`src/rtl/full_xor_pkg.sv`:
```
// full_xor_pkg: share-count limits and refresh-schedule helpers for full_xor_unmask
// Contents: MAX_SHARES, f_npairs (pairs in one layer), f_rnd_base (first word of a layer),
//           f_rnd_idx (random word used by the pair whose lower member is share i),
//           f_randnum (random words consumed per beat).
package full_xor_pkg;

    localparam int MAX_SHARES = 16;

    // Share i pairs with i+s when i/s is even and the partner exists.
    function automatic int f_npairs(input int n, input int layer);
        int s;
        int c;
        s = 1 << layer;
        c = 0;
        for (int i = 0; i < MAX_SHARES; i++)
            if (i < n && ((i / s) % 2 == 0) && (i + s < n))
                c++;
        return c;
    endfunction

    function automatic int f_rnd_base(input int n, input int layer);
        int b;
        b = 0;
        for (int l = 0; l < layer; l++)
            b += f_npairs(n, l);
        return b;
    endfunction

    // Within a layer the pairs are numbered in ascending i: s pairs per 2s-wide block.
    function automatic int f_rnd_idx(input int n, input int layer, input int i);
        int s;
        s = 1 << layer;
        return f_rnd_base(n, layer) + (i / (2 * s)) * s + (i % s);
    endfunction

    function automatic int f_randnum(input int n);
        return f_rnd_base(n, $clog2(n));
    endfunction

endpackage

```
`src/rtl/lix_reg.sv`:
```
// lix_reg: enabled register with synchronous active-low reset and synchronous clear
// Ports: clk_i clock; rst_ni reset (priority); clr_i zeroize; en_i load enable; d_i/q_o data.
module lix_reg #(
    parameter int W = 1
)(
    input  logic         clk_i,
    input  logic         rst_ni,
    input  logic         clr_i,
    input  logic         en_i,
    input  logic [W-1:0] d_i,
    output logic [W-1:0] q_o
);
    always_ff @(posedge clk_i) begin
        if (!rst_ni)
            q_o <= '0;
        else if (clr_i)
            q_o <= '0;
        else if (en_i)
            q_o <= d_i;
    end
endmodule

```
`src/rtl/lix_xor.sv`:
```
// lix_xor: bitwise XOR of two words
// Ports: a_i, b_i operands; y_o result.
module lix_xor #(
    parameter int W = 1
)(
    input  logic [W-1:0] a_i,
    input  logic [W-1:0] b_i,
    output logic [W-1:0] y_o
);
    assign y_o = a_i ^ b_i;
endmodule

```
`src/rtl/xor_refresh_layer.sv`:
```
// xor_refresh_layer: one combinational pairwise refresh layer with stride 2^LAYER
// Ports: x_i shares in; rnd_i this layer's random words (pair order); x_o refreshed shares.
module xor_refresh_layer
    import full_xor_pkg::*;
#(
    parameter int  K_WIDTH  = 32,
    parameter int  N_SHARES = 5,
    parameter int  LAYER    = 0,
    localparam int NPAIRS   = f_npairs(N_SHARES, LAYER)
)(
    input  logic [K_WIDTH*N_SHARES-1:0] x_i,
    input  logic [K_WIDTH*NPAIRS-1:0]   rnd_i,
    output logic [K_WIDTH*N_SHARES-1:0] x_o
);
    localparam int S = 1 << LAYER;

    genvar i;
    for (i = 0; i < N_SHARES; i++) begin : g_sh
        // Both members of a pair use the word indexed by the lower member.
        localparam int P = ((i / S) % 2 == 0) ? i : i - S;
        localparam int W = f_rnd_idx(N_SHARES, LAYER, P) - f_rnd_idx(N_SHARES, LAYER, 0);
        if (P + S < N_SHARES) begin : g_pair
            lix_xor #(.W(K_WIDTH)) u_xor (
                .a_i(x_i[i*K_WIDTH +: K_WIDTH]),
                .b_i(rnd_i[W*K_WIDTH +: K_WIDTH]),
                .y_o(x_o[i*K_WIDTH +: K_WIDTH])
            );
        end else begin : g_pass
            assign x_o[i*K_WIDTH +: K_WIDTH] = x_i[i*K_WIDTH +: K_WIDTH];
        end
    end
endmodule

```
`src/rtl/full_xor_unmask.sv`:
```
// full_xor_unmask: pipelined refresh-then-XOR recombiner for Boolean-masked shares
// Ports: clk; rst_n sync active-low reset; ena clock enable; clr zeroize (with ena);
//        i_valid/i_ready/i_x/rnd input beat; o_valid/o_ready/o_z unmasked output.
module full_xor_unmask
    import full_xor_pkg::*;
#(
    parameter int  K_WIDTH    = 32,
    parameter int  N_SHARES   = 5,
    parameter int  REG_LAYERS = 1,
    localparam int LAYERS     = $clog2(N_SHARES),
    localparam int RANDNUM    = f_randnum(N_SHARES)
)(
    input  logic                        clk,
    input  logic                        rst_n,
    input  logic                        ena,
    input  logic                        clr,
    input  logic                        i_valid,
    output logic                        i_ready,
    input  logic [K_WIDTH*N_SHARES-1:0] i_x,
    input  logic [K_WIDTH*RANDNUM-1:0]  rnd,
    output logic                        o_valid,
    input  logic                        o_ready,
    output logic [K_WIDTH-1:0]          o_z
);
    localparam int KN = K_WIDTH * N_SHARES;

    logic              adv;
    logic              wipe;
    logic [KN-1:0]     x_last;
    logic              v_last;
    logic [K_WIDTH-1:0] z_d;

    assign adv     = ena & (~o_valid | o_ready);
    assign wipe    = ena & clr;
    assign i_ready = adv;

    genvar l;
    for (l = 0; l < LAYERS; l++) begin : g_l
        localparam int NP     = f_npairs(N_SHARES, l);
        localparam int RIN    = RANDNUM - f_rnd_idx(N_SHARES, l, 0);
        localparam bit IS_REG = (REG_LAYERS != 0) || (l == LAYERS - 1);
        logic [KN-1:0]          x_in;
        logic [KN-1:0]          x_mix;
        logic [KN-1:0]          x_q;
        logic [K_WIDTH*RIN-1:0] r_in;
        logic                   v_in;
        logic                   v_q;
        if (l == 0) begin : g_src
            assign x_in = i_x;
            assign r_in = rnd;
            assign v_in = i_valid;
        end else begin : g_src
            assign x_in = g_l[l-1].x_q;
            assign r_in = g_l[l-1].g_r.r_q;
            assign v_in = g_l[l-1].v_q;
        end
        // Each layer consumes the low words of the randomness it receives.
        xor_refresh_layer #(.K_WIDTH(K_WIDTH), .N_SHARES(N_SHARES), .LAYER(l)) u_layer (
            .x_i(x_in),
            .rnd_i(r_in[K_WIDTH*NP-1:0]),
            .x_o(x_mix)
        );
        // Words for later layers travel with the beat so every layer uses its own beat's randomness.
        if (l < LAYERS - 1) begin : g_r
            logic [K_WIDTH*(RIN-NP)-1:0] r_q;
            if (IS_REG) begin : g_st
                lix_reg #(.W(K_WIDTH*(RIN-NP))) u_r (
                    .clk_i(clk), .rst_ni(rst_n), .clr_i(wipe), .en_i(adv),
                    .d_i(r_in[K_WIDTH*RIN-1:K_WIDTH*NP]), .q_o(r_q)
                );
            end else begin : g_wire
                assign r_q = r_in[K_WIDTH*RIN-1:K_WIDTH*NP];
            end
        end
        if (IS_REG) begin : g_st
            lix_reg #(.W(KN)) u_x (
                .clk_i(clk), .rst_ni(rst_n), .clr_i(wipe), .en_i(adv), .d_i(x_mix), .q_o(x_q)
            );
            lix_reg #(.W(1)) u_v (
                .clk_i(clk), .rst_ni(rst_n), .clr_i(wipe), .en_i(adv), .d_i(v_in), .q_o(v_q)
            );
        end else begin : g_wire
            assign x_q = x_mix;
            assign v_q = v_in;
        end
    end

    assign x_last = g_l[LAYERS-1].x_q;
    assign v_last = g_l[LAYERS-1].v_q;

    always_comb begin
        z_d = '0;
        for (int j = 0; j < N_SHARES; j++)
            z_d = z_d ^ x_last[j*K_WIDTH +: K_WIDTH];
    end

    // o_z only loads real beats so bubbles leave the last result in place.
    lix_reg #(.W(K_WIDTH)) u_z (
        .clk_i(clk), .rst_ni(rst_n), .clr_i(wipe), .en_i(adv & v_last), .d_i(z_d), .q_o(o_z)
    );
    lix_reg #(.W(1)) u_ov (
        .clk_i(clk), .rst_ni(rst_n), .clr_i(wipe), .en_i(adv), .d_i(v_last), .q_o(o_valid)
    );
endmodule
```
`config.mk`:
```
export PLATFORM = ihp-sg13g2
export DESIGN_NAME = full_xor_unmask
export DESIGN_NICKNAME = d
export VERILOG_FILES = /design/src/rtl/full_xor_pkg.sv /design/src/rtl/lix_reg.sv /design/src/rtl/lix_xor.sv /design/src/rtl/xor_refresh_layer.sv /design/src/rtl/full_xor_unmask.sv
export SDC_FILE = /design/constraint.sdc
export NUM_CORES = 1
export LEC_CHECK = 0
export ABC_AREA = 1
export BUFFER_PORTS_ARGS = -buffer_cell sg13g2_buf_4
export CORE_MARGIN = 20
export CORE_UTILIZATION = 50
export CTS_CLUSTER_DIAMETER = 120
export DETAILED_ROUTE_END_ITERATION = 10
export PLACE_DENSITY = 0.71
export SYNTH_ARGS = -nofsm -noshare
export SYNTH_HDL_FRONTEND = slang
export SYNTH_HIERARCHICAL = 1
export SYNTH_SLANG_ARGS = --single-unit
```
`constraint.sdc`:
```
create_clock -name clk -period 1.95 [get_ports clk]
set_input_delay 0.39 -clock clk [delete_from_list [all_inputs] [get_ports clk]]
set_output_delay 0.39 -clock clk [all_outputs]
set_load 0.02 [all_outputs]
```
* Yosys cells after proc, flatten, opt, wreduce, memory -nomap -nowiden
Cells that the tools add are included.
Storage, ports and cells: flip-flop bits (word level) 644, bits in latches 0, memory bits (writable) 0, memory bits (read-only) 0, input bits 326, logic and storage cells 31, memories 0
Cells by class: add/subtract/negate cells 0, $mul 0, div/mod/pow operators 0, $lt $le $gt $ge 0, equal/unequal tests 0, shifts and indexed selects 0, muxes and demuxes 0, bitwise gates (word level) 20, reduce and logical (&&, ||, !) cells 1
Operators with widths (number):
- 32-bit bitwise XOR | 14
- 1-bit AND | 3
- 1-bit NOT | 2
- 2-bit OR reduction | 1
- 1-bit OR | 1

* Logic depth before layout (Yosys ltp)
Gate-level depths: netlist (run 1).
word-level depth 4, gate-level depth with buffers 8, mapped depth without buffers 7

* Cells and area by module
Netlist (run 1), hierarchy kept.
By module, submodules not included:
- lix_reg at g_l[0].g_st.u_x ... | instances 3, cells an instance 696, area an instance 13453.8 um^2
- lix_reg at g_l[0].g_r.g_st.u_r | instances 1, cells an instance 419, area an instance 7747.5 um^2
- lix_reg at g_l[1].g_r.g_st.u_r ... | instances 2, cells an instance 142, area an instance 2770.6 um^2
- lix_xor | instances 10, cells an instance 32, area an instance 464.5 um^2
- full_xor_unmask | instances 1, cells an instance 357, area an instance 3813.9 um^2
- xor_refresh_layer at g_l[2].u_layer | instances 1, cells an instance 96, area an instance 696.7 um^2
- xor_refresh_layer at g_l[0].u_layer ... | instances 2, cells an instance 32, area an instance 232.2 um^2
- lix_reg at g_l[0].g_st.u_v ... | instances 4, cells an instance 7, area an instance 103.4 um^2

* Worst setup path after synthesis (run 1)
OpenSTA, ideal clock, no wires.
kind input port to flip-flop, start input port ena, end register g_l[1].g_st.u_x.q_o[100], setup time 0.120 ns, data arrival time 1.501 ns, required time 1.830 ns, setup slack 0.329 ns, stages on the path 6, path buffers 3, cell sequence nor2b_1 -> buf_8 -> buf_16 -> buf_8 -> nand2_1 -> a21oi_2
Between the ends: longest elaborated chain between the ends 2, elaborated cells between the ends (all ways) 3, those cells by class bitwise (2); reduce/logical (1)
RTL lines:
- start: declaration | RTL line full_xor_unmask.sv:15 | input logic ena,
- 1-bit AND | RTL line full_xor_unmask.sv:34 | assign wipe = ena & clr;
- 2-bit OR reduction (no line)
- end signal: assignment | RTL line lix_reg.sv:19 | q_o <= d_i;
- end: declaration | RTL line lix_reg.sv:11 | output logic [W-1:0] q_o
Parallel ways exist; a longest one is shown, timed or not. A chain may end at the register's enable or synchronous reset.

* Worst setup path after layout (run 1)
start input port rst_n, end register g_l[2].g_st.u_x.q_o[43]
Between the ends: longest elaborated chain between the ends 2
RTL lines:
- start: declaration | RTL line full_xor_unmask.sv:14 | input logic rst_n,
- 1-bit NOT (no line)
- 2-bit OR reduction (no line)
- end signal: assignment | RTL line lix_reg.sv:19
- end: declaration | RTL line lix_reg.sv:11
No other way between the ends.

==> metrics.md, run 1 <==
| Metric | Value |
|---|---|
| Outcome | finished with violations |
| Failing checks | fanout limit |
| Placed instance count | between 4000 and 5000 |
| Pwr/cell area | roughly 440 nW/um^2 |
| DRT Pass-1 Iters | 4 |
| Critical path type | in2reg |
| Antenna cells | 0 |
| Detail Route Metal4 WL | around 1200 microns |
| Layout area overhead | 19.8% |
| First-pass GRT wire length | around 190000 microns |
| Post-CTS Setup Repair Bufs | 0 |
| Cell Count, Final, Fillers Out | 4794 |
| Via/cell ratio | ~5.1 |
| Synth Register Bits | between 600 and 700 |
| Most frequent cells in the layout | nand2_1 (1285), tiehi (644), dfrbpq_1 (643) |
| Hold Path Class | in2reg |
| Syn Inst Count | approximately 3700 |
| Final Slew Violations | 0 |
| Worst VDD drop | 0.0116 V |
| Via total after detailed routing | roughly 25000 |
| Crit. End Element | register |
| Setup Skew | between 0.04 and 0.05 ns |
| DRC viols | 0 |
| Final Setup Violations | 0 |
| Req. time, crit path | between 2 and 2.5 ns |
| Buffers on Ports | approximately 360 |
| Initial core utilization | about half |
| CTS sink count | 644 |
| Initial DRC Count | 990 |
| Yosys Warn Count | 26 |
| Worst-path fanout max | 8 |
| ANT nets after route | 0 |
| HPWL Detailed | 105000 microns |
| Vias in the first global route | between 20000 and 30000 |
| Largest net degree at the start of global routing | 17 |
| Die width | between 300 and 400 microns |
| Worst-Margin Slew | ~0.5 ns |
| FMAX | just over 0.6 GHz |
| Max Used Layer | Metal5 |
| Die area | around 160000 sq um |
| Most common cell after layout, fill and taps aside | nand2_1 |
| Grt ovf | 0 |
| Final hold vios | 0 |
| Syn Area/Cell | 17.4 sq um |
| Max-cap check violation count | 0 |
| GRT Util Overall | a little over a tenth |
| P_leak | approximately 3600 nW |
| # rows | 93 |
| Slew margin rel. | between 70% and 80% |
| N_taps | 0 |
| CTS buffer count | roughly 100 |
| Clock Path Buffers | 3 |
| Top Ports | 360 |
| Final wirelength | 128000 microns |
| Unique cell type count in the Yosys netlist | 19 |
| RSZ-0062 raised after global routing | false |
| Nets@finish | 5106 |
| Mapped cell area | around 64000 sq um |
| Clock Latency Late Sink | approximately 0.38 ns |
| CTS tree | done |
| Final period utilization | 83.5% |
| WL Metal3 | between 60000 and 70000 microns |
| Final worst path period need | around 1.6 ns |
| Die H | between 300 and 400 microns |
| Final RePlAce weighted congestion | ~0.59 |
| CTS root buf | buf_16 |
| Startpoint types | primary input |
| Sequential-to-total area share from yosys stat | between 40 and 50% |
| Core ar. | 125000 sq um |
| WL per Instance | about 27 microns |
| Proportion of layout cells with a drive suffix above 1 | around a quarter |
| H-Tree Depth | 4 |
| Initial antenna violation count | 0 |
| Max-fanout violation count | 1 |
| Critical path arrival | between 1.5 and 2 ns |
| Clk slew on worst S/H paths | about 0.030 ns |
| Wl on Metal2 | 60600 microns |
| Final setup TNS | 0 ns |
[cells by family after synthesis]
logic type / count (synthesis) / synth area share (%)
simple gates: 1494 / 18.1
compound gates: 644 / 12.6
flops: 644 / 49.5
buf+inv: 448 / 10.1
xor+xnor: 416 / 9.48
other cells: 10 / 0.114
[Yosys cell counts]
master | count | area share (%)
buf_1 | 160 | 1.8
buf_4 | 6 | 0.14
buf_8 | 99 | 3.7
tiehi | 10 | 0.11
nand2_1 | 1285 | 15
and2_1 | 1 | 0.014
nand2b_1 | 10 | 0.14
xnor2_1 | 64 | 1.5
inv_8 | 6 | 0.17
buf_16 | 39 | 2.8
nand3_1 | 32 | 0.46
xor2_1 | 352 | 8.0
dfrbpq_1 | 644 | 50
nand2_2 | 164 | 2.8
a21oi_2 | 404 | 9.2
a21oi_1 | 240 | 3.4
inv_1 | 69 | 0.59
nor2b_1 | 2 | 0.028
buf_2 | 69 | 0.98
[sequential cells by signal, indices dropped and copies added (netlist names)]
name / flops
g_l.g_st.u_x/q_o: 480
g_l.g_r.g_st.u_r/q_o: 128
u_z/q_o: 32
g_l.g_st.u_v/q_o: 3
u_ov/q_o: 1
[worst max-delay path, cell delays in order]
cell and delay, ns:
dlygate4sd3_1 0.41, buf_4 0.14, nand2b_1 0.41, buf_2 0.23
buf_1 0.16, a21oi_1 0.09
[path summary, 6_finish.rpt]
path | slack [ns] | to | cells past startpoint | startpoint
worst max register to register | 0.50 | g_l[0].g_st.u_x/q_o[117]$_SDFFE_PP0P_ | 10 | u_ov/q_o$_SDFFE_PP0P_
worst min register to register | 0.27 | g_l[1].g_st.u_v/q_o$_SDFFE_PP0P_ | 2 | g_l[0].g_st.u_v/q_o$_SDFFE_PP0P_
worst min-delay path | 0.20 | g_l[0].g_r.g_st.u_r/q_o[55]$_SDFFE_PP0P_ | 3 | rnd[119]
worst max-delay path | 0.32 | g_l[2].g_st.u_x/q_o[43]$_SDFFE_PP0P_ | 6 | rst_n
[report_power, final]
group	switching, mW	internal, mW	total, mW
Sequential	0.228	18.4	18.7
Combinational	1.29	0.958	2.25
Clock	4.08	8.40	12.5
[per-stage QoR]
stage                     setup slack [ns]  utilization [%]  power, mW  hold slack (ns)  cell area (sq um)
after floorplan                      0.329                -       20.4            0.274              68300
after global placement               0.237             56.5       21.0            0.286              70800
after detailed placement             0.226             56.5       21.0            0.288              70800
after CTS                            0.182             60.6       33.4            0.150              75900
after global routing                0.0133             60.8       34.2          0.00139              76300
final                                0.322             60.8       33.4            0.204              76300
[repair_timing]
action                                 CTS  global route
resized for setup                        0             3
endpoints found under the hold margin    0            21
setup endpoints to repair                0             1
hold buffers                             0            21
[metal layers]
metal	vias up	track usage, %
Metal5	-	0
Metal4	4	0
Metal3	198	19.8
Metal2	10800	22.0
Metal1	13600	-
[area by class of cell]
type	instances	area, sq um
clock buffer	113	5130
clock inverter	1	10.9
fill	6342	49100
inverter	75	484
multi-input combinational	2554	25600
sequential	644	31600
tie	644	4670
timing repair buffer	763	8830
Power figures use the tool's default switching activity.
==> run 2: changes to the inputs <==
--- a/config.mk
+++ b/config.mk
@@ -11,7 +11,7 @@
 export CORE_UTILIZATION = 50
 export CTS_CLUSTER_DIAMETER = 120
 export DETAILED_ROUTE_END_ITERATION = 10
-export PLACE_DENSITY = 0.71
+export PLACE_DENSITY = 0.74
 export SYNTH_ARGS = -nofsm -noshare
 export SYNTH_HDL_FRONTEND = slang
 export SYNTH_HIERARCHICAL = 1
==> constraint.sdc (replaced) <==
create_clock -name clk -period 1.4 [get_ports clk]
set_input_delay 0.28 -clock clk [delete_from_list [all_inputs] [get_ports clk]]
set_output_delay 0.28 -clock clk [all_outputs]
set_load 0.02 [all_outputs]
==> metrics.md, run 2 (synthesis gave the netlist of run 1 again) <==
| Metric | Value |
|---|---|
| Failing checks | fanout limit |
| DRC viols | 0 (unchanged) |
| Via total after detailed routing | 24800 (+1.1%) |
| Grt ovf | 0 (unchanged) |
| H-Tree Depth | 4 (unchanged) |
| Worst VDD drop | 0.0181 V (+56%) |
| Critical path type | reg2reg |
| Final RePlAce weighted congestion | 0.587 (about the same) |
| Filler cells | 6227 (-1.8%) |
| Setup Skew | 0.00947 ns (-0.0346 ns) |
| Vias in the first global route | 27000 (+0.93%) |
| WL Metal3 | 63900 microns (-3.1%) |
| HPWL Detailed | 104000 microns (-0.61%) |
| Worst setup margin | 0.0985 ns (-0.223 ns) |
| Die H | 397 microns (unchanged) |
| Reg with most FFs | g_l.g_st.u_x/q_o |
| Largest regs | g_l.g_st.u_x/q_o x480, g_l.g_r.g_st.u_r/q_o x128, u_z/q_o x32 |
| Hold wc startpoint | rnd[76] |
| Worst Hold Depth | 3 (unchanged) |
| Worst Hold End | g_l[0].g_r.g_st.u_r/q_o[12]$_SDFFE_PP0P_ |
| Hold Buf Count CTS | 0 (unchanged) |
| N_taps | 0 (unchanged) |
| Die area | 158000 sq um (unchanged) |
| Die width | 397 microns (unchanged) |
| Initial antenna violation count | 0 (unchanged) |
| ANT nets after route | 0 (unchanged) |
| RSZ-0062 raised after global routing | false |
| Clk slew on worst S/H paths | 0.02 ns (about the same) |
| DRT Pass-1 Iters | 5 (+1) |
| Max-cap check violation count | 0 (unchanged) |
| Antenna cells | 0 (unchanged) |
| Final setup TNS | 0 ns (unchanged) |
| Worst-Margin Slew | 0.266 ns (-0.236 ns) |
| CTS tree | done |
| Critical path arrival | 1.52 ns (-0.32 ns) |
| GRT Util Overall | 10.4% (about the same) |
| CTS root buf | buf_16 |
| RR Endpoint | g_l[1].g_st.u_x/q_o[38]$_SDFFE_PP0P_ |
| Number of flip-flops in the largest register | 480 (unchanged) |
| Final Setup Violations | 0 (unchanged) |
| Placement Setup Slack | -0.139 ns (-0.366 ns) |
| Layout area overhead | 22.0% |
| CTS sink count | 644 (unchanged) |
| Most frequent cells in the layout | nand2_1 (1285), tiehi (644), dfrbpq_1 (643) |
| Worst-path fanout max | 8 (unchanged) |
| FMAX | 0.768 GHz |
| WL per Instance | 26.4 microns (-0.98%) |
| Max-fanout violation count | 1 (unchanged) |
| Most common cell after layout, fill and taps aside | nand2_1 |
| Detail Route Metal4 WL | 1260 microns (+7.2%) |
| CTS buffer count | 98 (unchanged) |
| Nets@finish | 5126 (+0.39%) |
| Final period utilization | about 93% |
| Wl on Metal2 | 61800 microns (+1.9%) |
| P_leak | 3530 nW (-1.1%) |
| Startpoint types | register |
| Final worst path period need | about 1.3 ns |
| First-pass GRT wire length | 191000 microns (+0.60%) |
| Top Ports | 360 (unchanged) |
| Slew margin rel. | 89.4% (+9.4 points) |
| Initial DRC Count | 983 (-0.71%) |
| Core ar. | 125000 sq um (unchanged) |
| Proportion of layout cells with a drive suffix above 1 | 26.2% (+2.8 points) |
| Initial core utilization | 50.8% (unchanged) |
| R2r worst-path depth | 9 (-1) |
| Crit. End Element | register |
| Worst reg2reg path startpoint | u_ov/q_o$_SDFFE_PP0P_ |
| Hold Path Class | in2reg |
| Buffers on Ports | 359 (unchanged) |
| Via/cell ratio | 5.16 (+0.70%) |
| Final Slew Violations | 0 (unchanged) |
| Outcome | finished with violations |
| Pwr/cell area | 601 nW/um^2 (+37%) |
| Clock Latency Late Sink | 0.35 ns (-0.03 ns) |
| Req. time, crit path | 1.62 ns (-0.54 ns) |
| Max Used Layer | Metal5 |
| R2r setup slk | 0.1 ns (-0.40 ns) |
| Largest net degree at the start of global routing | 17 (unchanged) |
| # rows | 93 (unchanged) |
| Final hold vios | 0 (unchanged) |
| Clock Path Buffers | 3 (unchanged) |
| Final wirelength | 127000 microns (-0.57%) |
==> run 2: changes by cell type in the layout (fill, tap and decap cells not counted), sizes merged <==
| cell | delta |
|---|---|
| dlygate4sd3 | -21 |
| buf | +41 |
==> run 2: metrics by stage <==
stage | hold slack, ns | cell area [sq um] | power [mW] | cells | util, %
floorplan | 0.274 | 68300 | 28.4 | 4290 | -
global placement | 0.285 | 72400 | 29.4 | 4691 | 57.8
detailed placement | 0.289 | 72400 | 29.5 | 4693 | 57.8
CTS | 0.0468 | 77600 | 46.8 | 4810 | 61.9
global route | 0.0247 | 77700 | 47.9 | 4814 | 62.0
finish | 0.107 | 77700 | 46.7 | 4814 | 62.0
==> run 2: worst max-delay path by stage <==
stage                          start                                   end  slack, ns  cells after the start
3_3_place_gp                     ena  g_l[0].g_st.u_x/q_o[94]$_SDFFE_PP0P_       0.05                      7
3_5_place_dp                     ena  g_l[0].g_st.u_x/q_o[53]$_SDFFE_PP0P_      -0.14                      9
2_1_floorplan                    ena               u_z/q_o[0]$_SDFFE_PP0P_       0.20                      6
5_1_grt        u_ov/q_o$_SDFFE_PP0P_  g_l[1].g_st.u_x/q_o[96]$_SDFFE_PP0P_      0.003                      9
4_1_cts        u_ov/q_o$_SDFFE_PP0P_                               i_ready      0.006                      6
6_report       u_ov/q_o$_SDFFE_PP0P_  g_l[1].g_st.u_x/q_o[38]$_SDFFE_PP0P_        0.1                      9
==> run 2: area by class of cell <==
type / count / area [sq um] / share of cell area (%)
sequential: 644 / 31600 / 40.6
clock buffer: 113 / 5130 / 6.60
inverter: 75 / 484 / 0.624
tie: 644 / 4670 / 6.02
multi-input combinational: 2554 / 25600 / 33.0
clock inverter: 1 / 10.9 / 0.0140
timing repair buffer: 783 / 10200 / 13.2
==> run 2: where the power goes <==
group          switching, mW  internal [mW]
clock network           5.69           11.7
logic                   1.81           1.53
registers              0.312           25.7
==> run 2: what timing repair did <==
item,CTS,global route
setup buffers,3,4
endpoints found under the setup margin,1,23
gates resized for setup,5,6
==> run 2: critical path, cell delays in order (launching register included) <==
cell and delay, ns:
dfrbpq_2 0.18, nor2b_2 0.08, nor2b_2 0.07, buf_8 0.09, buf_2 0.11, buf_8 0.12, buf_2 0.12, buf_1 0.18
nand2_1 0.11, a21oi_1 0.10
==> run 2: routing by layer <==
metal | vias up | GRT usage, %
Metal1 | 13700 | -
Metal2 | 10900 | 22.8
Metal3 | 232 | 19.1
Metal4 | 6 | 0.0212
Metal5 | - | 0
==> run 3: changes to the inputs <==
--- a/config.mk
+++ b/config.mk
@@ -11,7 +11,7 @@
 export CORE_UTILIZATION = 50
 export CTS_CLUSTER_DIAMETER = 120
 export DETAILED_ROUTE_END_ITERATION = 10
-export PLACE_DENSITY = 0.74
+export PLACE_DENSITY = 0.71
 export SYNTH_ARGS = -nofsm -noshare
 export SYNTH_HDL_FRONTEND = slang
 export SYNTH_HIERARCHICAL = 1
==> constraint.sdc (replaced) <==
create_clock -name clk -period 1.39 [get_ports clk]
set_input_delay 0.278 -clock clk [delete_from_list [all_inputs] [get_ports clk]]
set_output_delay 0.278 -clock clk [all_outputs]
set_load 0.02 [all_outputs]
==> metrics.md, run 3 (synthesis gave the netlist of run 1 again) <==
| Metric | Value |
|---|---|
| Via total after detailed routing | 24500 (-1.3%) |
| Slowest cell on the critical path | dfrbpq_2 |
| R2r setup slk | 0.09 ns (about the same) |
| Critical path buffers and inverters | 5 (unchanged) |
| Startpoint types | register |
| Grt ovf | 0 (unchanged) |
| Nets@finish | 5105 (-0.41%) |
| Vias in the first global route | 26800 (-0.71%) |
| Clk slew on worst S/H paths | 0.03 ns (about the same) |
| Worst-Margin Slew | 0.289 ns (+0.0237 ns) |
| CTS tree | done |
| Detail Route Metal4 WL | 1130 microns (-10%) |
| Top delay family on crit path | buffers and inverters |
| Most frequent cells in the layout | nand2_1 (1276), tiehi (644), dfrbpq_1 (643) |
| Final wirelength | 127000 microns (+0.29%) |
| Req. time, crit path | 1.11 ns (-0.51 ns) |
| GRT Util Overall | 10.5% (+0.037 points) |
| Clock Latency Late Sink | 0.35 ns (about the same) |
| First-pass GRT wire length | 190000 microns (-0.37%) |
| Worst Hold Depth | 3 (unchanged) |
| Top Ports | 360 (unchanged) |
| Wl on Metal2 | 60500 microns (-2.0%) |
| Max Used Layer | Metal5 |
| Hold Buf Count CTS | 0 (unchanged) |
| Final RePlAce weighted congestion | 0.575 (-2.1%) |
| Outcome | finished with violations |
| Critical path arrival | 1.05 ns (-0.47 ns) |
| FMAX | approximately 0.75 GHz |
| Most common cell after layout, fill and taps aside | nand2_1 |
| Worst VDD drop | 0.0184 V (+1.7%) |
| Proportion of layout cells with a drive suffix above 1 | 26.7% (+0.43 points) |
| Hold wc startpoint | rnd[156] |
| Final hold vios | 0 (unchanged) |
| Buffers on Ports | 359 (unchanged) |
| CTS buffer count | 98 (unchanged) |
| H-Tree Depth | 4 (unchanged) |
| Worst setup margin | 0.0573 ns (-0.0412 ns) |
| Layout area overhead | 22.1% (about the same) |
| Setup Skew | 0.0128 ns (+0.00332 ns) |
| CTS root buf | buf_16 |
| Worst reg2reg path startpoint | u_ov/q_o$_SDFFE_PP0P_ |
| R2r worst-path depth | 10 (+1) |
| Clock Path Buffers | 3 (unchanged) |
| Worst-path fanout max | 2 (-6) |
| CTS sink count | 644 (unchanged) |
| HPWL Detailed | 105000 microns (+0.70%) |
| Multi-input logic area | 25600 sq um (+0.13%) |
| Final Setup Violations | 0 (unchanged) |
| Pwr/cell area | 605 nW/um^2 (+0.67%) |
| Hold Path Class | in2reg |
| Final worst path period need | roughly 1.3 ns |
| RR Endpoint | g_l[1].g_st.u_x/q_o[134]$_SDFFE_PP0P_ |
| Register area | 31600 sq um (unchanged) |
| Max-fanout violation count | 1 (unchanged) |
| Via/cell ratio | 5.12 (-0.84%) |
| DRT Pass-1 Iters | 5 (unchanged) |
| WL Metal3 | 65600 microns (+2.7%) |
| N_taps | 0 (unchanged) |
| Placement Setup Slack | 0.0346 ns (+0.174 ns) |
| Die area | 158000 sq um (unchanged) |
| Core ar. | 125000 sq um (unchanged) |
| Die H | 397 microns (unchanged) |
| Initial core utilization | 50.8% (unchanged) |
| Crit. End Element | output port |
| Final Slew Violations | 0 (unchanged) |
| Max stage delay on crit path | 0.19 ns (about the same) |
| Failing checks | fanout limit |
| Filler cells | 6308 (+1.3%) |
| Reg with most FFs | g_l.g_st.u_x/q_o |
| Max-cap check violation count | 0 (unchanged) |
| Largest net degree at the start of global routing | 17 (unchanged) |
| Antenna cells | 0 (unchanged) |
| Die width | 397 microns (unchanged) |
| RSZ-0062 raised after global routing | true |
| Worst Hold End | g_l[0].g_r.g_st.u_r/q_o[92]$_SDFFE_PP0P_ |
| Final period utilization | roughly 96% |
| Core Util, Final | 62.0% (about the same) |
| CP dominant cell by count | buf_16 |
| Slew margin rel. | 88.5% (-0.95 points) |
| Initial DRC Count | 919 (-6.5%) |
| DRC viols | 0 (unchanged) |
| CP cell instances | nor2b_2 -> nor2b_2 -> buf_8 -> buf_16 -> buf_16 -> buf_16 -> buf_16 |
| Largest regs | g_l.g_st.u_x/q_o x480, g_l.g_r.g_st.u_r/q_o x128, u_z/q_o x32 |
| Critical path type | reg2out |
| WL per Instance | 26.6 microns (+0.73%) |
| # rows | 93 (unchanged) |
| ANT nets after route | 0 (unchanged) |
| Initial antenna violation count | 0 (unchanged) |
| P_leak | 3500 nW (-0.65%) |
| Number of flip-flops in the largest register | 480 (unchanged) |
## run 3: changes by cell type in the layout (fill, tap and decap cells not counted), sizes merged
cell | before | now
buf | 896 | 875
## run 3: worst max-delay path by stage
stage | end | startpoint | cells past startpoint | slack, ns
after detailed placement | g_l[1].g_st.u_x/q_o[27]$_SDFFE_PP0P_ | ena | 8 | 0.03
after CTS | i_ready | u_ov/q_o$_SDFFE_PP0P_ | 7 | -0.05
final | i_ready | u_ov/q_o$_SDFFE_PP0P_ | 7 | 0.06
after floorplan | u_z/q_o[0]$_SDFFE_PP0P_ | u_ov/q_o$_SDFFE_PP0P_ | 7 | 0.19
after global routing | i_ready | u_ov/q_o$_SDFFE_PP0P_ | 7 | -0.09
after global placement | g_l[1].g_st.u_x/q_o[58]$_SDFFE_PP0P_ | clr | 8 | 0.04
## run 3: worst min-delay path: stages
cell     delay, ns
buf_4         0.06
nand2_1       0.03
a21oi_1       0.05
## run 3: what timing repair did
item,CTS,global route
gates cloned,0,0
setup endpoints to repair,1,94
gates resized for setup,7,20
setup buffers,4,1
pin swaps,0,0
## run 3: metal layers
metal   track usage [%]  vias up
Metal5                0        -
Metal4           0.0398        2
Metal3             19.7      168
Metal2             22.2    10800
Metal1                -    13600
## run 3: cell type report
type	count	share of cell area [%]
clock buffers	113	6.59
clock inverters	1	0.0140
inverters	75	0.623
multi-input cells	2554	33.0
flip-flops and latches	644	40.6
tie cells	644	6.01
repair buffers	762	13.2
## run 3: metrics by stage
stage,total power [mW],setup TNS [ns],std cells,cell area (sq um),hold WS (ns)
after floorplan,28.6,0,4290,68300,0.274
after global placement,29.6,0,4675,72400,0.286
after detailed placement,29.7,0,4675,72400,0.286
after CTS,47.2,-0.0466,4793,77700,0.0324
after global routing,48.2,-0.0991,4793,77700,0.0170
final,47.1,0,4793,77700,0.110
## run 3: report_power, final
| part | switching, mW | internal (mW) |
|---|---|---|
| registers | 0.324 | 25.9 |
| logic | 1.82 | 1.54 |
| clock network | 5.73 | 11.8 |
| total | 7.87 | 39.2 |
